`src/rtl/pipe_stage_buffer.sv`:
```
// Two-entry skid buffer between pipeline stages. The output register feeds the
// downstream stage; the skid register catches the one beat that can arrive while
// downstream stalls. in_ready comes from a register only, so out_ready never
// reaches upstream combinationally. Control and sideband fields read as zero
// whenever no beat is held, so an empty or flushed stage has no side effects.
module pipe_stage_buffer #(
  parameter int unsigned CTRL_W = 10,
  parameter int unsigned DATA_W = 16,
  parameter int unsigned ADDR_W = 3,
  parameter int unsigned PC_W   = 48,
  parameter int unsigned SIDE_W = 3,
  parameter int unsigned CNT_W  = 8
) (
  input  logic              clk,
  input  logic              reset_n,
  input  logic              in_valid,
  output logic              in_ready,
  input  logic [CTRL_W-1:0] in_ctrl,
  input  logic [DATA_W-1:0] in_data_a,
  input  logic [DATA_W-1:0] in_data_b,
  input  logic [ADDR_W-1:0] in_addr,
  input  logic [PC_W-1:0]   in_pc,
  input  logic [SIDE_W-1:0] in_side,
  input  logic              flush,
  output logic              out_valid,
  input  logic              out_ready,
  output logic [CTRL_W-1:0] out_ctrl,
  output logic [DATA_W-1:0] out_data_a,
  output logic [DATA_W-1:0] out_data_b,
  output logic [ADDR_W-1:0] out_addr,
  output logic [PC_W-1:0]   out_pc,
  output logic [SIDE_W-1:0] out_side,
  output logic [CNT_W-1:0]  stall_cnt
);

  // Payload packed as {ctrl, data_a, data_b, addr, pc, side}, side in the LSBs.
  localparam int unsigned OffPc   = SIDE_W;
  localparam int unsigned OffAddr = OffPc + PC_W;
  localparam int unsigned OffB    = OffAddr + ADDR_W;
  localparam int unsigned OffA    = OffB + DATA_W;
  localparam int unsigned OffCtrl = OffA + DATA_W;
  localparam int unsigned PayW    = OffCtrl + CTRL_W;

  typedef enum logic [1:0] {StEmpty, StOne, StFull} state_e;

  state_e            state_q, state_d;
  logic [PayW-1:0]   out_q, out_d;
  logic [PayW-1:0]   skid_q, skid_d;
  logic              ready_q, ready_d;
  logic [CNT_W-1:0]  cnt_q, cnt_d;
  logic [PayW-1:0]   in_pay;
  logic              accept, consume, stall;

  assign in_pay  = {in_ctrl, in_data_a, in_data_b, in_addr, in_pc, in_side};
  assign accept  = in_valid & ready_q;
  assign consume = out_valid & out_ready;
  assign stall   = out_valid & ~out_ready;

  // Next-state, payload steering and stall counter update.
  always_comb begin
    state_d = state_q;
    out_d   = out_q;
    skid_d  = skid_q;
    unique case (state_q)
      StEmpty: begin
        if (accept) begin
          state_d = StOne;
          out_d   = in_pay;
        end
      end
      StOne: begin
        if (accept && consume) begin
          out_d = in_pay;
        end else if (accept) begin
          state_d = StFull;
          skid_d  = in_pay;
        end else if (consume) begin
          state_d = StEmpty;
        end
      end
      StFull: begin
        if (consume) begin
          state_d = StOne;
          out_d   = skid_q;
        end
      end
      default: state_d = StEmpty;
    endcase
    // Flush wins over everything; data fields keep their last loaded value.
    if (flush) begin
      state_d = StEmpty;
      out_d   = out_q;
      skid_d  = skid_q;
    end
    ready_d = (state_d != StFull);
    cnt_d   = cnt_q;
    if (stall && (cnt_q != {CNT_W{1'b1}})) begin
      cnt_d = cnt_q + 1'b1;
    end
  end

  // State and payload registers; ready stays low until the first edge after reset.
  always_ff @(posedge clk or negedge reset_n) begin
    if (!reset_n) begin
      state_q <= StEmpty;
      out_q   <= '0;
      skid_q  <= '0;
      ready_q <= 1'b0;
      cnt_q   <= '0;
    end else begin
      state_q <= state_d;
      out_q   <= out_d;
      skid_q  <= skid_d;
      ready_q <= ready_d;
      cnt_q   <= cnt_d;
    end
  end

  assign in_ready   = ready_q;
  assign out_valid  = (state_q != StEmpty);
  assign stall_cnt  = cnt_q;
  assign out_ctrl   = out_valid ? out_q[OffCtrl +: CTRL_W] : '0;
  assign out_side   = out_valid ? out_q[0 +: SIDE_W] : '0;
  assign out_data_a = out_q[OffA +: DATA_W];
  assign out_data_b = out_q[OffB +: DATA_W];
  assign out_addr   = out_q[OffAddr +: ADDR_W];
  assign out_pc     = out_q[OffPc +: PC_W];

endmodule

```
`config.mk`:
```
export PLATFORM = ihp-sg13g2
export DESIGN_NAME = pipe_stage_buffer
export DESIGN_NICKNAME = d
export VERILOG_FILES = /design/src/rtl/pipe_stage_buffer.sv
export SDC_FILE = /design/constraint.sdc
export NUM_CORES = 1
export LEC_CHECK = 0
export CAP_MARGIN = 30
export CORE_MARGIN = 25
export CORE_UTILIZATION = 55
export DETAILED_ROUTE_END_ITERATION = 7
export DONT_BUFFER_PORTS = 1
export PLACE_DENSITY = 0.79
export SLEW_MARGIN = 20
export SYNTH_ARGS = -nofsm -noshare
export SYNTH_HDL_FRONTEND = slang
export SYNTH_SLANG_ARGS = --single-unit
```
`constraint.sdc`:
```
create_clock -name clk -period 1.4 [get_ports clk]
set_input_delay 0.21 -clock clk [delete_from_list [all_inputs] [get_ports clk]]
set_output_delay 0.21 -clock clk [all_outputs]
set_load 0.03 [all_outputs]
```
## Word-level counts from Yosys, hierarchy flattened

Index checks and enable logic that the tools add are counted.
Widths: inputs -> output; s select.

- Add/sub/neg operators: 1
- Equality and inequality tests: 7
- Mux-type cells: 13
- Bitwise gates (word level): 6
- Reduce and logical (&&, ||, !) cells: 7

Operator list:

| kind | number |
|---|---|
| $mux 96 | 3 |
| $pmux 96 s3 | 1 |
| $mux 2 | 6 |
| $mux 10 | 1 |
| $add 8x1->8 const B | 1 |
| $ne 2x2->1 const B | 4 |
| $ne 8x8->1 const B | 1 |
| $pmux 2 s3 | 1 |
| $reduce_and 5->1 | 1 |
| $reduce_and 4->1 | 1 |
| $and 1x1->1 | 3 |
| $mux 3 | 1 |
| $not 1->1 | 3 |
| $reduce_bool 3->1 | 1 |
| $eq 2x1->1 const B | 1 |
| $eq 2x2->1 const B | 1 |
| $logic_and 1x1->1 | 2 |
| $logic_not 2->1 | 1 |
| $reduce_bool 2->1 | 1 |

- Flip-flop bits (word level): 203
- Input bits: 101
- Word-level logic and storage cells: 39

## Depth between registers and ports, before layout

Gate-level depths: netlist (run 1).

- Word-level depth: 8
- Gate-level depth with buffers: 8
- Mapped depth without buffers: 4

## Worst setup path after synthesis (run 1)

No wires, ideal clock.

- Path kind: reg-to-reg
- From: register ready_q (netlist: in_ready)
- To: register out_q[21]
- Library setup time: 0.123 ns
- Data arrival time: 1.034 ns
- Required time: 1.277 ns
- Path slack: 0.243 ns
- Cell stages (with the launch flop): 8
- Period minus slack after synthesis: 1.157 ns
- Path through: dfrbpq_1 nand2_2 or3_1 a21oi_2 buf_8 buf_16 buf_16 mux2_2

- Word-level cells in the longest chain between the ends: 4
- Elaborated cells between the ends (all ways): 5

RTL lines:

| what | RTL line | source |
|---|---|---|
| start, declared | 49 | `logic ready_q, ready_d;` |
| start signal, assigned | 114 | `ready_q <= ready_d;` |
| $and 1x1->1 (*) | 55 | `assign accept = in_valid & ready_q;` |
| $logic_and 1x1->1 | 72 | `if (accept && consume) begin` |
| $ne 2x2->1 (no source line) | -- |  |
| $reduce_and 5->1 (no source line) (*) | -- |  |
| end signal, assigned | 112 | `out_q <= out_d;` |
| end, declared | 47 | `logic [PayW-1:0] out_q, out_d;` |

Mark *: on every way between the ends. The rest lies on a longest branch, timed or not.
A chain may end at the register's enable or synchronous reset.

## Worst setup path after layout (run 1)

- From: register ready_q (netlist: in_ready)
- To: register out_q[15]

Same word-level chain as after synthesis.

==> impl_metrics.ini, run 1 <==
[run_status]
run_status = complete, no violations

[synth]
syn_nets = 778
synth_ff_type = dfrbpq_1
synthMostInstantiatedCell = mux2_1
syn_area_um2 = 17230
synth.distinct_cells = 30
postSynthAreaPerCell_um2 = 25.45
yosysTopAreaCellShare = 0.5771
synth_area_leader_cell = dfrbpq_1
synthCells = 677
yosysSeqAreaShare = 0.5771
synthTopCellsByCount = mux2_1 (281), dfrbpq_1 (203), buf_1 (84)
synth_warnings = 1
netlist_top_cells_area = dfrbpq_1 (58%), mux2_1 (30%), buf_1 (3.5%)
synth_seq_cells = 203

[grt]
antenna_found_initial = 0
overflow = 0
first_global_vias = 5235
grt_pass1_wl_um = 43680
track_usage = 0.07518
grt_max_degree = 204

[clock_network]
numCtsBuffers = 31
ctsResizeCount = 0
cts_buffer_depth = 3
cts-root-buf = buf_8
clk_latency_ns = 0.30
clock-sinks = 203
cts_tree = done
htreeDepth = 2
path_clk_slew_ns = 0.03

[worst_setup_path]
reg2regPathDepth = 6
endpoint_kind = flop
path_max_fanout = 6
worstPathArrival_ns = 1.46
reg2reg_from = in_ready$_DFF_PN0_
r2r_setup_slack_ns = 0.11
startpoint_type = flop
path_class = flop to flop
cp.required_ns = 1.57
r2r-end = out_q[15]$_DFFE_PN0P_

[timing]
period_minus_slack_ns = 1.289
skew_ns = 0.005468
finalSetupViolCount = 0
maxSlewViolCount = 0
tns_ns = 0
hold_viol = 0
fmax_mhz = 775.9
rsz0062_at_grt = false
max_slew_margin = 0.8572
tightest_slew_ns = 0.3580
finalCritPeriodShare = 0.9206
fanout_violations = 0

[die]
die_area_um2 = 51530
n_tap_cell = 0
initial_utilization = 0.5626
rows = 46
core_um2 = 30630
die_h_um = 227
die_w_um = 227
ios = 207

[routing]
vias_per_cell = 7.379
ant_nets = 0
wl_per_cell_um = 45.23
routed-wl-metal3_um = 13160
routed-wl-metal4_um = 477
drc = 0
via_count = 4848
drtIter0Drc = 189
finalWirelength_um = 29720
first_pass_iters = 4
wirelength_metal2_um = 16080
dr.max_layer_used = Metal4

[power]
p_leak_nw = 949.0
finalPower_mw = 17.25
power.density_nw_per_um2 = 960.1
vdd_drop_max_uv = 6954

[cells_and_area]
seqCellArea_um2 = 9945
layout.cells.non_filler = 657
utilization = 0.5866
layout-drive-gt1-share = 0.1248
multi_input_area_um2 = 5871
antennaDiodeCount = 0
stdcell_area_um2 = 17970
nets = 757
syn_to_final_growth_pct = 4.275
final.fill_count = 1408

[place]
dpl_cell_area_um2 = 16500
place_hpwl_um = 22690
place.gp.congestion = 0.5697
numPortBuffers = 0
place_inst = 621

[run]
drv_cap = 0

[hold_path]
min_path_type = input pin to async pin
## final cells by class
cell class | count | share of cell area
clock buffer | 34 | 0.07977
inverter | 6 | 0.001919
multi-input combinational | 349 | 0.3268
sequential | 203 | 0.5535
timing repair buffer | 65 | 0.03807
## cells by family (layout without fill, tap and decap cells)
family,Yosys count,after routing,synth area share
muxes,293,293,0.3098
DFF,203,203,0.5771
buffers and inverters,125,105,0.08213
and+or+nand+nor,44,44,0.02401
AOI/OAI and AO/OA,12,12,0.006947
## state kept, by name, summed over array words and instances (netlist names)
register and cells:
stall_cnt 8, in_ready 1, skid_q 96, out_q 96
state_q 2
## through the flow
step	setup slack, ns	hold slack (ns)
final	0.1112	0.03002
after global routing	0.02656	0.005619
after CTS	0.09505	0.01881
after detailed placement	0.09908	0.2777
after global placement	0.1698	0.2764
after floorplan	0.2429	0.2659
## critical path, cell delays in order (launching register included)
cell	delay (ns)
dfrbpq_1	0.19
nand2_2	0.10
or3_1	0.19
a21oi_2	0.16
buf_2	0.18
buf_1	0.16
mux2_1	0.20
## report_power, final
group          switching (mW)  internal [mW]
Combinational           0.481          0.953
Sequential               1.18           9.77
Clock                    1.61           3.25
## what timing repair did
action / in CTS / in global routing
hold buffers: 2 / 0
setup endpoints to repair: 0 / 0
setup buffers: 0 / 0
endpoints found under the hold margin: 2 / 0
## layout by cell type (no fill, tap or decap), drive strengths merged
cell type      n
a21o           1
a21oi          7
a22oi          1
and2           1
and4           1
buf           97
dfrbpq       203
dlygate4sd3    2
inv            6
mux2         293
nand2          9
nand2b         3
nand3          2
nand4          1
nor2           6
nor2b         15
nor3           4
o21ai          3
or3            2
## metal layers
layer,GRT usage,vias up
Metal1,-,2420
Metal2,0.1871,2374
Metal3,0.1190,54
Metal4,0.002044,0
Metal5,0,-
## worst max path at each step
stage	cells past startpoint	startpoint	endpoint	slack [ns]
after global routing	6	in_ready$_DFF_PN0_	out_q[15]$_DFFE_PN0P_	0.03
final	6	in_ready$_DFF_PN0_	out_q[15]$_DFFE_PN0P_	0.11
after CTS	3	state_q[1]$_DFF_PN0_	out_side[2]	0.1
after global placement	6	in_valid	out_q[52]$_DFFE_PN0P_	0.17
after detailed placement	6	in_valid	out_q[15]$_DFFE_PN0P_	0.1
after floorplan	7	in_ready$_DFF_PN0_	out_q[21]$_DFFE_PN0P_	0.24
Note: power is estimated with default switching activity, not from simulation.
==> run 2: changes to the inputs <==
--- a/config.mk
+++ b/config.mk
@@ -10,7 +10,7 @@
 export CORE_UTILIZATION = 55
 export DETAILED_ROUTE_END_ITERATION = 7
 export DONT_BUFFER_PORTS = 1
-export PLACE_DENSITY = 0.79
+export PLACE_DENSITY = 0.82
 export SLEW_MARGIN = 20
 export SYNTH_ARGS = -nofsm -noshare
 export SYNTH_HDL_FRONTEND = slang
==> impl_metrics.ini, run 2 (synthesis results as in run 1) <==
[die]
initial_utilization = 0.5626
n_tap_cell = 0
die_w_um = 227
ios = 207
rows = 46
die_h_um = 227
core_um2 = 30630
die_area_um2 = 51530

[worst_setup_path]
cp.required_ns = 1.19
crit_chain = nor2_2, buf_1, nor2b_1
path_class = flop to output port
worstPathArrival_ns = 1.05
critPathBufInv = 1
path_max_fanout = 7
reg2reg_from = in_ready$_DFF_PN0_
critical-path-top-delay-family = simple AND/OR/NAND/NOR gates
r2r-end = skid_q[51]$_DFFE_PN0P_
crit_end = out_side[1]
crit_slowest_cell = nor2b_1
r2r_setup_slack_ns = 0.14
cp-startpoint = state_q[1]$_DFF_PN0_
endpoint_kind = output port
reg2regPathDepth = 7
worst_path_largest_cell_delay_ns = 0.32
startpoint_type = flop
crit_cells = 3

[grt]
overflow = 0
track_usage = 0.07381
first_global_vias = 5282
grt_max_degree = 204
antenna_found_initial = 0
grt_pass1_wl_um = 43060

[cells_and_area]
nets = 765
layout_common_cells = mux2_1 (281), dfrbpq_1 (203), buf_1 (40)
layout-drive-gt1-share = 0.1308
final_common_cell = mux2_1
layout.cells.non_filler = 665
syn_to_final_growth_pct = 4.844
antennaDiodeCount = 0

[routing]
vias_per_cell = 7.122
ant_nets = 0
drtIter0Drc = 226
dr.max_layer_used = Metal4
wl_per_cell_um = 43.60
routed-wl-metal4_um = 394
routed-wl-metal3_um = 13200
first_pass_iters = 4
finalWirelength_um = 28990
drc = 0
wirelength_metal2_um = 15390
via_count = 4736

[timing]
max_slew_margin = 0.8565
fmax_mhz = 794.1
tns_ns = 0
skew_ns = 0.01254
holdWs_ns = 0.03505
maxSlewViolCount = 0
fanout_violations = 0
period_minus_slack_ns = 1.259
finalCritPeriodShare = 0.8995
hold_viol = 0
rsz0062_at_grt = false
finalSetupViolCount = 0
tightest_slew_ns = 0.3599

[clock_network]
clk_latency_ns = 0.30
cts_tree = done
path_clk_slew_ns = 0.03
cts_buffer_depth = 3
htreeDepth = 2
numCtsBuffers = 31
cts-root-buf = buf_8
clock-sinks = 203

[place]
place.gp.congestion = 0.5625
numPortBuffers = 0
place_inst = 628
place_hpwl_um = 22400

[hold_path]
min_path_type = input pin to async pin

[power]
finalPower_mw = 17.23
power.density_nw_per_um2 = 954.0
p_leak_nw = 939.7
vdd_drop_max_uv = 5902

[run]
drv_cap = 0

[run_status]
run_status = complete, no violations
run 2: cell count changes in the layout (fill, tap and decap cells not counted):
cell     before  now
buf_1        35   40
buf_2        15   13
buf_4         5   10
nor2b_1      13   11
nor2b_2       2    4
run 2: what timing repair did:
action	in CTS	in global routing
pin swaps	0	1
hold endpoints to repair	2	0
endpoints found under the setup margin	2	5
gates resized for setup	0	2
setup buffers	0	1
hold buffers	2	0
run 2: worst register-to-register path, stage delays in order, from the launching register on:
cell and delay, ns:
dfrbpq_1 0.19, nand2_2 0.09, nor3_1 0.15, nand2_1 0.18, buf_8 0.14, buf_2 0.14
buf_1 0.12, mux2_1 0.14
run 2: metal layers:
layer	vias to the layer above	GRT usage
Metal5	-	0
Metal4	0	0.003407
Metal3	41	0.1208
Metal2	2263	0.1772
Metal1	2432	-
run 2: worst min path at each step:
stage               cells after the start                endpoint          from  slack [ns]
global placement                        1    state_q[0]$_DFF_PN0_         flush        0.27
detailed placement                      1    state_q[0]$_DFF_PN0_         flush        0.28
global route                            1  skid_q[30]$_DFFE_PN0P_     in_pc[27]        0.01
floorplan                               1    state_q[0]$_DFF_PN0_         flush        0.27
CTS                                     1  skid_q[76]$_DFFE_PN0P_  in_data_a[6]        0.02
finish                                  0  skid_q[27]$_DFFE_PN0P_       reset_n        0.04
run 2: metrics by stage:
stage          setup slack (ns)  area (um2)    util
6_report                 0.1407       18070  0.5898
5_1_grt                 0.04302       18070  0.5898
4_1_cts                -0.02113       18050  0.5893
3_5_place_dp             0.1084       16590  0.5415
3_3_place_gp             0.1840       16590  0.5415
2_1_floorplan            0.2429       17230       -
run 2: power by group:
group          internal, mW  switching [mW]
Sequential             9.77            1.16
Combinational         0.961           0.470
Clock                  3.25            1.61
run 2: area by class of cell:
| type | instances | area, um2 |
|---|---|---|
| Timing Repair Buffer | 73 | 774.7 |
| Multi-Input combinational cell | 349 | 5879 |
| Inverter | 6 | 34.47 |
| Sequential cell | 203 | 9945 |
| Fill cell | 1416 | 12560 |
| Clock buffer | 34 | 1433 |
==> run 3: changes to the inputs <==
--- a/config.mk
+++ b/config.mk
@@ -6,11 +6,13 @@
 export NUM_CORES = 1
 export LEC_CHECK = 0
 export CAP_MARGIN = 30
+export CELL_PAD_IN_SITES_DETAIL_PLACEMENT = 1
+export CELL_PAD_IN_SITES_GLOBAL_PLACEMENT = 2
 export CORE_MARGIN = 25
-export CORE_UTILIZATION = 55
+export CORE_UTILIZATION = 45
 export DETAILED_ROUTE_END_ITERATION = 7
 export DONT_BUFFER_PORTS = 1
-export PLACE_DENSITY = 0.82
+export PLACE_DENSITY = 0.9
 export SLEW_MARGIN = 20
 export SYNTH_ARGS = -nofsm -noshare
 export SYNTH_HDL_FRONTEND = slang
==> impl_metrics.ini, run 3 (synthesis results as in run 1) <==
[die]
rows = 51
n_tap_cell = 0
ios = 207
die_w_um = 245.7
core_um2 = 37570
initial_utilization = 0.4587
die_h_um = 245.7
die_area_um2 = 60360

[worst_setup_path]
reg2reg_from = state_q[1]$_DFF_PN0_
crit_end = skid_q[25]$_DFFE_PN0P_
crit_cells = 7
crit_slowest_cell = dfrbpq_1
endpoint_kind = flop
path_class = flop to flop
critical-path-top-delay-family = buffers and inverters
reg2regPathDepth = 7
cp-startpoint = state_q[1]$_DFF_PN0_
r2r_setup_slack_ns = 0.12
cpMostUsedCell = buf_4
path_max_fanout = 8
startpoint_type = flop
crit_chain = buf_1, nor3_1, nand2_1, buf_4, buf_4, buf_2, mux2_1
cp.required_ns = 1.57
r2r-end = skid_q[25]$_DFFE_PN0P_
critPathBufInv = 4
worstPathArrival_ns = 1.45
worst_path_largest_cell_delay_ns = 0.24

[place]
place.gp.congestion = 0.5545
numPortBuffers = 0
place_inst = 630
place_hpwl_um = 23950
dp_slack_ns = 0.1354
dpl_cell_area_um2 = 16570

[timing]
worst_slack_ns = 0.1234
period_minus_slack_ns = 1.277
fmax_mhz = 783.4
holdWs_ns = 0.03124
finalSetupViolCount = 0
skew_ns = 0.006832
tightest_slew_ns = 0.3973
rsz0062_at_grt = false
max_slew_margin = 0.8416
tns_ns = 0
hold_viol = 0
maxSlewViolCount = 0
fanout_violations = 0
finalCritPeriodShare = 0.9118

[power]
vdd_drop_max_uv = 11720
finalPower_mw = 17.32
p_leak_nw = 1322
power.density_nw_per_um2 = 959.1

[cells_and_area]
layout_common_cells = mux2_1 (281), dfrbpq_1 (203), buf_1 (44)
utilization = 0.4806
stdcell_area_um2 = 18060
syn_to_final_growth_pct = 4.780
layout.cells.non_filler = 667
multi_input_area_um2 = 5871
final.fill_count = 2150
layout-drive-gt1-share = 0.1244
seqCellArea_um2 = 9945
antennaDiodeCount = 0
nets = 767
final_common_cell = mux2_1

[routing]
wl_per_cell_um = 47.04
finalWirelength_um = 31380
first_pass_iters = 4
vias_per_cell = 7.178
drtIter0Drc = 231
ant_nets = 0
drc = 0
via_count = 4788

[clock_network]
numCtsBuffers = 31
path_clk_slew_ns = 0.03
cts-root-buf = buf_8
cts_buffer_depth = 3
cts_tree = done
htreeDepth = 2
clock-sinks = 203
clk_latency_ns = 0.30

[grt]
grt_use_metal2 = 0.1606
overflow = 0
use_metal3 = 0.1130
top_usage_layer = Metal2
track_usage = 0.06726
antenna_found_initial = 0
grt_max_degree = 204
grt_pass1_wl_um = 46520
use_metal4 = 0
first_global_vias = 5464

[hold_path]
min_path_type = input pin to async pin

[run_status]
run_status = complete, no violations

[run]
drv_cap = 0
==> run 3: changes by cell type in the layout (fill, tap and decap cells not counted), sizes merged <==
cell and delta:
buf +2
==> run 3: layout make-up <==
cell class | count | share of cell area
clock buffers | 34 | 0.07939
inverters | 6 | 0.001909
multi-input cells | 349 | 0.3252
flip-flops and latches | 203 | 0.5508
repair buffers | 75 | 0.04271
==> run 3: power breakdown <==
part	switching (mW)	internal, mW	total, mW
sequential	1.21	9.77	11.0
combinational	0.461	0.968	1.43
clock	1.65	3.25	4.91
total	3.32	14.0	17.3
==> run 3: worst min-delay path by stage <==
stage	depth (start not counted)	end	slack [ns]	start
after floorplan	1	state_q[0]$_DFF_PN0_	0.27	flush
after global placement	1	state_q[0]$_DFF_PN0_	0.27	flush
after global routing	1	skid_q[38]$_DFFE_PN0P_	0.008	in_pc[35]
final	0	skid_q[38]$_DFFE_PN0P_	0.03	reset_n
after CTS	1	skid_q[88]$_DFFE_PN0P_	0.02	in_ctrl[2]
after detailed placement	1	state_q[1]$_DFF_PN0_	0.28	flush
==> run 3: what timing repair did <==
| action | CTS | global route |
|---|---|---|
| setup endpoints to repair | 8 | 5 |
| gates resized for setup | 0 | 5 |
| endpoints found under the hold margin | 2 | 0 |
| hold buffers | 2 | 0 |
| setup buffers | 1 | 0 |
| pin swaps | 1 | 0 |
==> run 3: worst reg2reg max path, delay by kind of cell, from the launching register on <==
family / cells / stage delay [ns]
mux: 1 / 0.16
simple gates: 2 / 0.25
buf+inv: 4 / 0.51
flops: 1 / 0.24
==> run 3: routing by layer <==
| layer | vias to the layer above | routed length, um | share of wire |
|---|---|---|---|
| Metal1 | 2435 | - | - |
| Metal2 | 2334 | 16500 | 0.53 |
| Metal5 | - | 0 | 0 |
| Metal3 | 19 | 14800 | 0.47 |
| Metal4 | 0 | 77 | 0.0025 |
